[config.mk]
export PLATFORM = ihp-sg13g2
export DESIGN_NAME = prog_tick_divider
export DESIGN_NICKNAME = d
export VERILOG_FILES = /design/src/rtl/prog_tick_divider.sv
export SDC_FILE = /design/constraint.sdc
export NUM_CORES = 1
export LEC_CHECK = 0
export ABC_AREA = 0
export BUFFER_PORTS_ARGS = -buffer_cell sg13g2_buf_1
export CAP_MARGIN = 20
export CORE_MARGIN = 20
export CORE_UTILIZATION = 60
export DETAILED_ROUTE_END_ITERATION = 12
export PLACE_DENSITY = 0.79
export SLEW_MARGIN = 10
export SYNTH_ARGS = -nofsm -noshare
export SYNTH_HDL_FRONTEND = slang
export SYNTH_SLANG_ARGS = --single-unit
[constraint.sdc]
create_clock -name clk -period 3.52 [get_ports clk]
set_input_delay 0.704 -clock clk [delete_from_list [all_inputs] [get_ports clk]]
set_output_delay 0.704 -clock clk [all_outputs]
set_load 0.01 [all_outputs]
[src/rtl/prog_tick_divider.sv]
// Programmable multi-channel tick divider: each channel emits a one-cycle tick every act+1
// enabled cycles plus a half-rate square wave, with shadowed divisor updates.
module prog_tick_divider #(
    parameter int W       = 16,
    parameter int NCH     = 2,
    parameter int RST_DIV = 3,
    parameter int CHW     = (NCH > 1) ? $clog2(NCH) : 1
) (
    input  logic           clk,
    input  logic           rst,
    input  logic           sclr,
    input  logic [NCH-1:0] en,
    input  logic           wr_en,
    input  logic [CHW-1:0] wr_ch,
    input  logic [W-1:0]   wr_div,
    output logic           wr_ack,
    output logic [NCH-1:0] tick,
    output logic [NCH-1:0] sq,
    output logic [NCH-1:0] pend
);

    localparam logic [W-1:0] RST_VAL = W'(RST_DIV);

    logic [NCH-1:0][W-1:0] act_q, act_d;
    logic [NCH-1:0][W-1:0] sh_q, sh_d;
    logic [NCH-1:0][W-1:0] cnt_q, cnt_d;
    logic [NCH-1:0]        pend_q, pend_d;
    logic [NCH-1:0]        tick_q, tick_d;
    logic [NCH-1:0]        sq_q, sq_d;
    logic                  wr_ack_q, wr_ack_d;
    logic [NCH-1:0]        wr_hit;

    always_comb begin
        act_d  = act_q;
        sh_d   = sh_q;
        cnt_d  = cnt_q;
        pend_d = pend_q;
        tick_d = '0;
        sq_d   = sq_q;
        wr_hit = '0;
        for (int i = 0; i < NCH; i++) begin
            // Out-of-range channel indices never match, so such writes fall through untouched.
            wr_hit[i] = wr_en && (wr_ch == CHW'(i));
            if (sclr) begin
                cnt_d[i] = '0;
                sq_d[i]  = 1'b0;
                if (wr_hit[i]) begin
                    sh_d[i]   = wr_div;
                    pend_d[i] = 1'b1;
                end
            end else if (en[i]) begin
                if (cnt_q[i] >= act_q[i]) begin
                    cnt_d[i]  = '0;
                    tick_d[i] = 1'b1;
                    sq_d[i]   = ~sq_q[i];
                    // Period boundary: a divisor arriving now or waiting in the shadow takes effect.
                    if (wr_hit[i]) begin
                        act_d[i]  = wr_div;
                        sh_d[i]   = wr_div;
                        pend_d[i] = 1'b0;
                    end else if (pend_q[i]) begin
                        act_d[i]  = sh_q[i];
                        pend_d[i] = 1'b0;
                    end
                end else begin
                    cnt_d[i] = cnt_q[i] + W'(1);
                    if (wr_hit[i]) begin
                        sh_d[i]   = wr_div;
                        pend_d[i] = 1'b1;
                    end
                end
            end else if (pend_q[i]) begin
                // Idle channel with a waiting divisor: apply it and restart the count so cnt <= act holds.
                cnt_d[i]  = '0;
                pend_d[i] = 1'b0;
                if (wr_hit[i]) begin
                    act_d[i] = wr_div;
                    sh_d[i]  = wr_div;
                end else begin
                    act_d[i] = sh_q[i];
                end
            end else if (wr_hit[i]) begin
                sh_d[i]   = wr_div;
                pend_d[i] = 1'b1;
            end
        end
        wr_ack_d = |wr_hit;
    end

    always_ff @(posedge clk or posedge rst) begin
        if (rst) begin
            for (int i = 0; i < NCH; i++) begin
                act_q[i] <= RST_VAL;
                sh_q[i]  <= RST_VAL;
                cnt_q[i] <= '0;
            end
            pend_q   <= '0;
            tick_q   <= '0;
            sq_q     <= '0;
            wr_ack_q <= 1'b0;
        end else begin
            act_q    <= act_d;
            sh_q     <= sh_d;
            cnt_q    <= cnt_d;
            pend_q   <= pend_d;
            tick_q   <= tick_d;
            sq_q     <= sq_d;
            wr_ack_q <= wr_ack_d;
        end
    end

    assign tick   = tick_q;
    assign sq     = sq_q;
    assign pend   = pend_q;
    assign wr_ack = wr_ack_q;

endmodule

# Word level (Yosys, flattened, before mapping)
# Index checks and enable logic that the tools add are counted.
op_classes:
  n_bitwise: 4
  div_mod_pow: 0
  n_shift: 0
  n_eq_ne: 4
  multipliers: 0
  reduce_logical: 15
  order_cmp: 2
  addsub: 2
  mux: 44
ops:
  columns: ["operator", "count"]
  rows:
  - ["$mux 16", 20]
  - ["$add 16x1->16 const B", 2]
  - ["$ge 16x16->1", 2]
  - ["$mux 1", 24]
  - ["$reduce_bool 2->1", 6]
  - ["$reduce_and 4->1", 2]
  - ["$ne 3x3->1 const B", 2]
  - ["$reduce_bool 3->1", 2]
  - ["$ne 2x1->1 const B", 2]
  - ["$not 1->1", 4]
  - ["$reduce_and 2->1", 2]
  - ["$logic_and 1x1->1", 2]
  - ["$reduce_or 2->1", 1]
totals:
  input_bits: 23
  word_cells: 82
  memories: 0
  romBits: 0
  latchBits: 0
  ff_bits: 103
  mem_bits_rw: 0
  output_inout_bits: 7

# Depth between registers and ports, before layout
# Gate-level depths: netlist of the first run.
logic_depth:
  ltp_word: 6
  ltp_mapped: 10
  ltp_nobuf: 7

# Worst setup path after synthesis of the first run
# No wires, ideal clock.
synth_timing:
  path_type: "input port to flip-flop"
  startpoint: "in en[0]"
  endpoint: "reg cnt_q[14] (netlist name)"
  n_path_buf: 2
  arrival_time_ns: 1.666
  setup_slack_ns: 1.724
  setup_ns: 0.131
  cell_stages: 9
  path_cell_list: "buf_2 -> nor3_1 -> nor4_2 -> and3_1 -> and2_2 -> buf_2 -> nand3_1 -> xor2_1 -> nor3_1"
synth_via:
  elab_chain_cells: 2
synth_lines:
  columns: ["element", "line", "source"]
  rows:
  - ["start, declared", "12", "input logic [NCH-1:0] en,"]
  - ["$mux 16", "51", "end else if (en[i]) begin"]
  - ["$mux 16", "44", "if (sclr) begin"]
  - ["end signal, assigned", "104", "cnt_q <= cnt_d;"]
  - ["end, declared", "26", "logic [NCH-1:0][W-1:0] cnt_q, cnt_d;"]
# Several ways; a longest one is shown, not always the timed one.
# A chain may end at the register's enable or synchronous reset.

# Final worst setup path of the first run
layout_timing:
  startpoint: "reg cnt_q[11] (netlist name)"
  endpoint: "reg act_q[9] (netlist name)"
layout_via:
  elab_chain_cells: 3
layout_lines:
  columns: ["element", "line", "source"]
  rows:
  - ["$ge 16x16->1 *", "52", "if (cnt_q[i] >= act_q[i]) begin"]
  - ["$ne 3x3->1 (no line) / $ne 2x1->1 (equally long branches)", null, null]
  - ["$reduce_and 4->1 (no line) *", null, null]
  - ["end signal, assigned", "102", "act_q <= act_d;"]
  - ["end, declared", "24", "logic [NCH-1:0][W-1:0] act_q, act_d;"]
# Every way passes the cells marked *; elsewhere a longest branch is shown, timed or not.

==> results of run 1 <==
-- worst max-delay path: cells and delay by family (launching register included) --
kind	cells	cell delay [ns]
buffers and inverters	2	0.42
muxes	1	0.20
and+or+nand+nor	2	0.25
DFF	1	0.22
AOI/OAI and AO/OA	4	0.82
-- through the flow --
stage | worst slack, ns | instances | util | power [µW] | cell area, µm²
CTS | 1.47 | 519 | 0.674 | 2850 | 9700
detailed placement | 1.24 | 493 | 0.643 | 2220 | 9260
finish | 1.49 | 519 | 0.674 | 2830 | 9700
global placement | 1.34 | 493 | 0.643 | 2200 | 9260
global route | 1.30 | 519 | 0.674 | 2930 | 9700
floorplan | 0.836 | 457 | - | 2150 | 9100
-- state kept, by name, summed over array words and instances (netlist names) --
signal  flops
act_q      32
cnt_q      32
sh_q       32
pend        2
sq          2
tick        2
wr_ack      1
-- area by class of cell --
class,count,area (µm²),share of cell area
Clock inverter,9,49.0,0.00505
Clock buffer,17,392,0.0404
Inverter,21,114,0.0118
Sequential cell,103,5050,0.520
Timing Repair Buffer,57,414,0.0426
Multi-Input combinational cell,312,3690,0.380
-- logic make-up after synthesis --
family          after synthesis  synth area share
mux                          61             0.122
simple gates                162             0.169
buf+inv                      42            0.0407
compound gates               60            0.0687
xor+xnor                     29            0.0462
flops                       103             0.554
-- report_power, final --
group	internal (µW)	switching (µW)	total (µW)
combinational	170	132	302
clock	351	277	629
sequential	1820	83.1	1900
total	2340	493	2830
-- synth_stat cells (all sizes together) --
master,count,area share
dfrbpq,103,0.55
mux2,61,0.12
nor2,34,0.028
nand2b,31,0.033
nand2,28,0.022
o21ai,24,0.024
buf,21,0.028
inv,21,0.013
nor3,21,0.029
xnor2,17,0.027
a21oi,16,0.017
nand3,12,0.012
nor2b,12,0.012
xor2,12,0.019
a221oi,9,0.014
and2,8,0.0082
a22oi,7,0.0083
and3,5,0.0070
and4,5,0.0080
a21o,4,0.0056
nand4,3,0.0036
nor4,2,0.0048
nand3b,1,0.0014
-- layer usage --
layer	wire (µm)	part of all wire
Metal5	30	0.0022
Metal4	415	0.030
Metal3	6170	0.45
Metal2	7090	0.52
-- path summary, 6_finish.rpt --
check	to	depth (start not counted)
setup / recovery	act_q[9]	9
hold / removal	sh_q[16]	2
setup reg to reg	act_q[9]	9
hold reg to reg	sh_q[16]	2
max in group asynchronous	act_q[13]	5
min in group asynchronous	sh_q[19]	2
==> metrics.txt, run 1 <==
status=finished with violations; failing checks=max-fanout violations; most frequent cells in the layout=103 x dfrbpq_1, 61 x mux2_1, 57 x buf_1; first-pass GRT wire length=22.4 mm; synthesis-to-finish area growth=6.58%; Crit-path slowest cell=o21ai_1; leak pwr=0.355 µW; Hold WC Path Type=register to register; Metal3 Use GR=0.117; vias=3389; Total Routed Length=13.7 mm; filler cell count=634; final net count=535; # rows=31; initial core utilization=0.632; final worst-path cycle share=0.576; VDD IR max=3.25 mV; First-pass DRT Iterations=4; Inserted Clock Buffers=17; WL per Instance=26.4 µm; Syn. warnings=1; Worst path max stage delay=0.27 ns; Max Slew Vio Count=0; final setup fails=0; initial antenna violation count=0; Worst setup startpoint=cnt_q[11]; unrepaired setup endpoints after global routing=false; Post-CTS Hold Fix Bufs=0; clock tree sinks=103; commonest non-fill, non-tap cell in the layout=dfrbpq_1; GPL Wtd Cong=0.500; Die H=163 µm; skew final=0.00956 ns; worst skew pair latency=0.35 ns; CP Cell Sequence=nand2b_2, and3_1, a221oi_1, o21ai_1, o21ai_1, a21o_1, buf_1, buf_1, mux2_1; core box area=14400 µm²; Starting DRT DRC Count=185; I/O Pins=30; Overall Global Routing Usage=0.0736; setup tns final=0 ns; Final Hold Fails=0; CP Launch Type=register; H-Tree Depth=4; Post-Syn Nets=480; fraction of layout cells with a size suffix above 1=0.0713; Setup Fix Bufs, Post-CTS=0; Critical R2R Launch=cnt_q[11]; Syn Area/Cell=19.9 µm²; required time of the worst setup path=3.75 ns; Hold Crit Start=sh_q[16]; DP HPWL=10.7 mm; MaxCap Viol Count=0; number of synthesized register bits=103; CP max FO=7; Die ar.=26600 µm²; ANT cells=0; Detail Route Antenna Nets=0; power density cells=292 nW/µm²; hold_ws=0.302 ns; via count of the first global-routing pass=3531; largest net degree at the start of global routing=17; CTS tree=built; max-fanout violation count=1; routed vias/inst=6.53; fin crit period=2.03 ns; critical path class=register to register; Metal2 GRT Util=0.184; CTS resizes=0; die width=163 µm; Residual DRC=0; Post-Syn Instances=457; Max Clock Freq=493 MHz; worst-margin pin slew=0.380 ns; tap cells=0; Reg2Reg Setup Slack=1.49 ns; critical path arrival=2.25 ns; GR peak layer=Metal2; synthesized area=9100 µm²; CTS Buffer Depth=2; Worst Setup End Kind=register; buffers added on ports=29; CTS clock-pin slew for the worst setup and hold paths=0.04 ns; post-synthesis sequential area ratio=0.554; count of different cell masters after synthesis=34; total grt overflow=0; Slew Limit Headroom=0.848; CTS Root Cell=buf_4; global routing usage on Metal4=0.00103
(Power assumes the default switching activity.)
==> run 2: changes to the inputs <==
==> constraint.sdc (replaced) <==
create_clock -name clk -period 2 [get_ports clk]
set_input_delay 0.4 -clock clk [delete_from_list [all_inputs] [get_ports clk]]
set_output_delay 0.4 -clock clk [all_outputs]
set_load 0.01 [all_outputs]
==> metrics.txt, run 2 (synthesis results as in run 1) <==
Worst path max stage delay=0.33 ns; required time of the worst setup path=2.22 ns; fraction of layout cells with a size suffix above 1=0.0741; CP Cell Sequence=xor2_1, a21oi_1, and3_2, a221oi_1, and2_1, a21o_1, buf_1, mux2_1; Total Routed Length=13.9 mm; CTS clock-pin slew for the worst setup and hold paths=0.04 ns; I/O Pins=30; WL per Instance=26.5 µm; MaxCap Viol Count=0; leading registers by flop count=act_q (32), cnt_q (32), sh_q (32); Overall Global Routing Usage=0.0742; Die H=163 µm; Post-CTS Hold Fix Bufs=0; worst-margin pin slew=0.362 ns; DP HPWL=10.9 mm; Hold WC Path Type=primary input to register; critical path class=register to register; Setup Fix Bufs, Post-CTS=0; ANT cells=0; critical path arrival=2.01 ns; Final Hold Fails=0; setup tns final=0 ns; # rows=31; CTS resizes=0; most frequent cells in the layout=103 x dfrbpq_1, 63 x buf_1, 61 x mux2_1; Starting DRT DRC Count=117; Max Slew Vio Count=0; initial core utilization=0.632; largest net degree at the start of global routing=17; GPL Wtd Cong=0.512; buffers added on ports=29; post-route cell area=9760 µm²; VDD IR max=5.77 mV; skew final=0.00732 ns; final worst-path cycle share=0.894; Max Clock Freq=559 MHz; CP Launch Type=register; total grt overflow=0; via count of the first global-routing pass=3536; hold_ws=0.223 ns; routed vias/inst=6.53; Reg2Reg Setup Slack=0.21 ns; tap cells=0; power density cells=512 nW/µm²; initial antenna violation count=0; leak pwr=0.355 µW; final net count=542; first-pass GRT wire length=22.5 mm; die width=163 µm; Pwr Total=5000 µW; CP max FO=8; status=finished with violations; Worst Setup End Kind=register; failing checks=max-fanout violations; Worst path top cell family by delay=compound AO/OA/AOI/OAI gates; CTS tree=built; max-fanout violation count=1; Die ar.=26600 µm²; Inserted Clock Buffers=17; final setup fails=0; First-pass DRT Iterations=4; CTS Root Cell=buf_4; Crit-path slowest cell=a221oi_1; unrepaired setup endpoints after global routing=false; Inst Count DP=500; core box area=14400 µm²; H-Tree Depth=4; WP buf/inv=1; synthesis-to-finish area growth=7.17%; DP Area=9320 µm²; Slew Limit Headroom=0.856; clock tree sinks=103; vias=3436; Detail Route Antenna Nets=0; fin crit period=1.79 ns; Residual DRC=0; commonest non-fill, non-tap cell in the layout=dfrbpq_1; CTS Buffer Depth=2; final non-filler cell total=526; worst skew pair latency=0.34 ns
[run 2: changes by cell type in the layout (fill, tap and decap cells not counted)]
cell / previous run / this run
buf_1: 57 / 63
buf_2: 0 / 1
inv_1: 30 / 29
inv_2: 0 / 1
[run 2: final cells by class]
cell class	instances	area [µm²]
clock buffer	17	392
multi-input combinational	312	3690
fill	639	4640
timing repair buffer	64	466
sequential	103	5050
inverter	21	116
clock inverter	9	49.0
[run 2: path summary, 6_finish.rpt]
| path | from | to | cells after the start |
|---|---|---|---|
| worst max-delay path | act_q[15] | act_q[8] | 8 |
| worst min-delay path | wr_en | wr_ack | 1 |
| worst max register to register | act_q[15] | act_q[8] | 8 |
| worst min register to register | sh_q[16] | sh_q[16] | 2 |
| max in group asynchronous | rst | cnt_q[25] | 4 |
| min in group asynchronous | rst | sh_q[8] | 3 |
[run 2: metrics by stage]
step	utilization	worst slack [ns]
final	0.678	0.212
after global routing	0.678	0.0642
after CTS	0.678	0.227
after detailed placement	0.647	0.237
after global placement	0.647	0.329
after floorplan	-	0.491
[run 2: worst register-to-register path: stages (launching register included)]
cell,delay [ns]
dfrbpq_1,0.23
xor2_1,0.12
a21oi_1,0.04
and3_2,0.12
a221oi_1,0.33
and2_1,0.23
a21o_1,0.17
buf_1,0.22
mux2_1,0.21
[run 2: routing by layer]
metal / up-vias / GRT usage / wire (µm)
Metal3: 88 / 0.120 / 6350
Metal4: 0 / 0.00207 / 470
Metal5: - / 0 / 0
Metal1: 1785 / - / -
Metal2: 1563 / 0.183 / 7110
[run 2: where the power goes]
group	total [µW]	internal [µW]	switching, µW
Clock	1110	617	488
Combinational	540	301	239
Sequential	3350	3200	154
==> run 3: changes to the inputs <==
--- a/config.mk
+++ b/config.mk
@@ -8,6 +8,7 @@
 export ABC_AREA = 0
 export BUFFER_PORTS_ARGS = -buffer_cell sg13g2_buf_1
 export CAP_MARGIN = 20
+export CORE_ASPECT_RATIO = 1.5
 export CORE_MARGIN = 20
 export CORE_UTILIZATION = 60
 export DETAILED_ROUTE_END_ITERATION = 12
==> metrics.txt, run 3 (synthesis results as in run 1) <==
most frequent cells in the layout=103 x dfrbpq_1, 62 x buf_1, 61 x mux2_1; Hold Crit Start=wr_en; synthesis-to-finish area growth=11.2%; Total Routed Length=14.1 mm; setup tns final=0 ns; First-pass DRT Iterations=4; GPL Wtd Cong=0.485; worst skew pair latency=0.30 ns; vias=3418; first-pass GRT wire length=22.6 mm; ANT cells=0; Die H=191 µm; leak pwr=0.361 µW; final setup fails=0; fraction of layout cells with a size suffix above 1=0.0743; cell mode on critical path=o21ai_1; Hold WC Path Type=primary input to register; Place WS=0.231 ns; Setup Fix Bufs, Post-CTS=0; Overall Global Routing Usage=0.0763; Worst path max stage delay=0.28 ns; fin crit period=1.79 ns; initial antenna violation count=0; DP HPWL=10.8 mm; die width=141 µm; Die ar.=26800 µm²; failing checks=max-fanout violations; final worst-path cycle share=0.895; post-route cell area=10100 µm²; largest net degree at the start of global routing=17; initial core utilization=0.616; Post-CTS Hold Fix Bufs=0; Detail Route Antenna Nets=0; CP Cell Sequence=nand2b_2, and3_1, a221oi_1, o21ai_1, o21ai_1, a21o_1, buf_1, mux2_1; VDD IR max=7.36 mV; H-Tree Depth=4; CTS Root Cell=buf_8; power density cells=562 nW/µm²; clock tree sinks=103; filler cell count=657; Worst Setup End Kind=register; status=finished with violations; Max Clock Freq=558 MHz; Critical R2R Launch=cnt_q[11]; Reg area=5050 µm²; final net count=541; via count of the first global-routing pass=3440; CTS resizes=0; buffers added on ports=29; Hold Path End=wr_ack; critical path class=register to register; I/O Pins=30; skew final=0.0113 ns; tap cells=0; core box area=14800 µm²; Slew Limit Headroom=0.832; Starting DRT DRC Count=181; commonest non-fill, non-tap cell in the layout=dfrbpq_1; DP Area=9320 µm²; routed vias/inst=6.51; Crit-path slowest cell=o21ai_1; worst r2r dst=act_q[15]; CP max FO=8; CP Launch Type=register; # rows=39; Final Hold Fails=0; required time of the worst setup path=2.18 ns; unrepaired setup endpoints after global routing=false; MaxCap Viol Count=0; Pwr Total=5690 µW; setup ws final=0.209 ns; Layout Utilization=0.684; total grt overflow=0; leading registers by flop count=act_q (32), cnt_q (32), sh_q (32); Reg2Reg Setup Slack=0.21 ns; CTS tree=built; CTS clock-pin slew for the worst setup and hold paths=0.03 ns; area occupied by multi-input gates=3690 µm²; max-fanout violation count=1; Residual DRC=0; Inserted Clock Buffers=17; worst-margin pin slew=0.420 ns; Hold Path Depth=1; WL per Instance=26.8 µm; critical path arrival=1.97 ns; Max Slew Vio Count=0; CTS Buffer Depth=2; R2R depth=8
-- run 3: changes by cell type in the layout (fill, tap and decap cells not counted), sizes merged --
cell / change
buf: -1
-- run 3: worst max path at each step --
stage / from / endpoint / slack, ns / cells past startpoint
final: cnt_q[11] / act_q[15] / 0.21 / 8
after global routing: cnt_q[11] / act_q[11] / 0.04 / 8
after CTS: cnt_q[11] / act_q[12] / 0.21 / 8
after detailed placement: cnt_q[11] / act_q[12] / 0.23 / 8
after global placement: cnt_q[11] / act_q[13] / 0.27 / 8
after floorplan: rst / act_q[0] / 0.49 / 1
-- run 3: power breakdown --
group	switching, µW	total (µW)	internal (µW)
clock network	584	1790	1210
logic	241	543	302
registers	152	3360	3200
total	977	5690	4720
-- run 3: worst max-delay path: cells and delay by family, from the launching register on --
| kind | cells | cell delay [ns] |
|---|---|---|
| muxes | 1 | 0.21 |
| and+or+nand+nor | 2 | 0.24 |
| DFF | 1 | 0.21 |
| buffers and inverters | 1 | 0.23 |
| AOI/OAI and AO/OA | 4 | 0.77 |
-- run 3: final cells by class --
class                   instances  area share
inverters                      21      0.0115
multi-input cells             312       0.364
repair buffers                 63      0.0468
clock inverters                 9     0.00484
clock buffers                  17      0.0740
flip-flops and latches        103       0.498
-- run 3: per-layer routing --
metal   wire [µm]  global-route usage  share of wire
Metal2       8300               0.222           0.59
Metal3       5220              0.0984           0.37
Metal4        534            0.000699          0.038
Metal5          0                   0              0
-- run 3: through the flow --
| step | std cells | hold slack [ns] |
|---|---|---|
| detailed placement | 499 | 0.288 |
| CTS | 525 | 0.240 |
| global placement | 499 | 0.281 |
| finish | 525 | 0.249 |
| global route | 525 | 0.247 |
| floorplan | 457 | 0.269 |
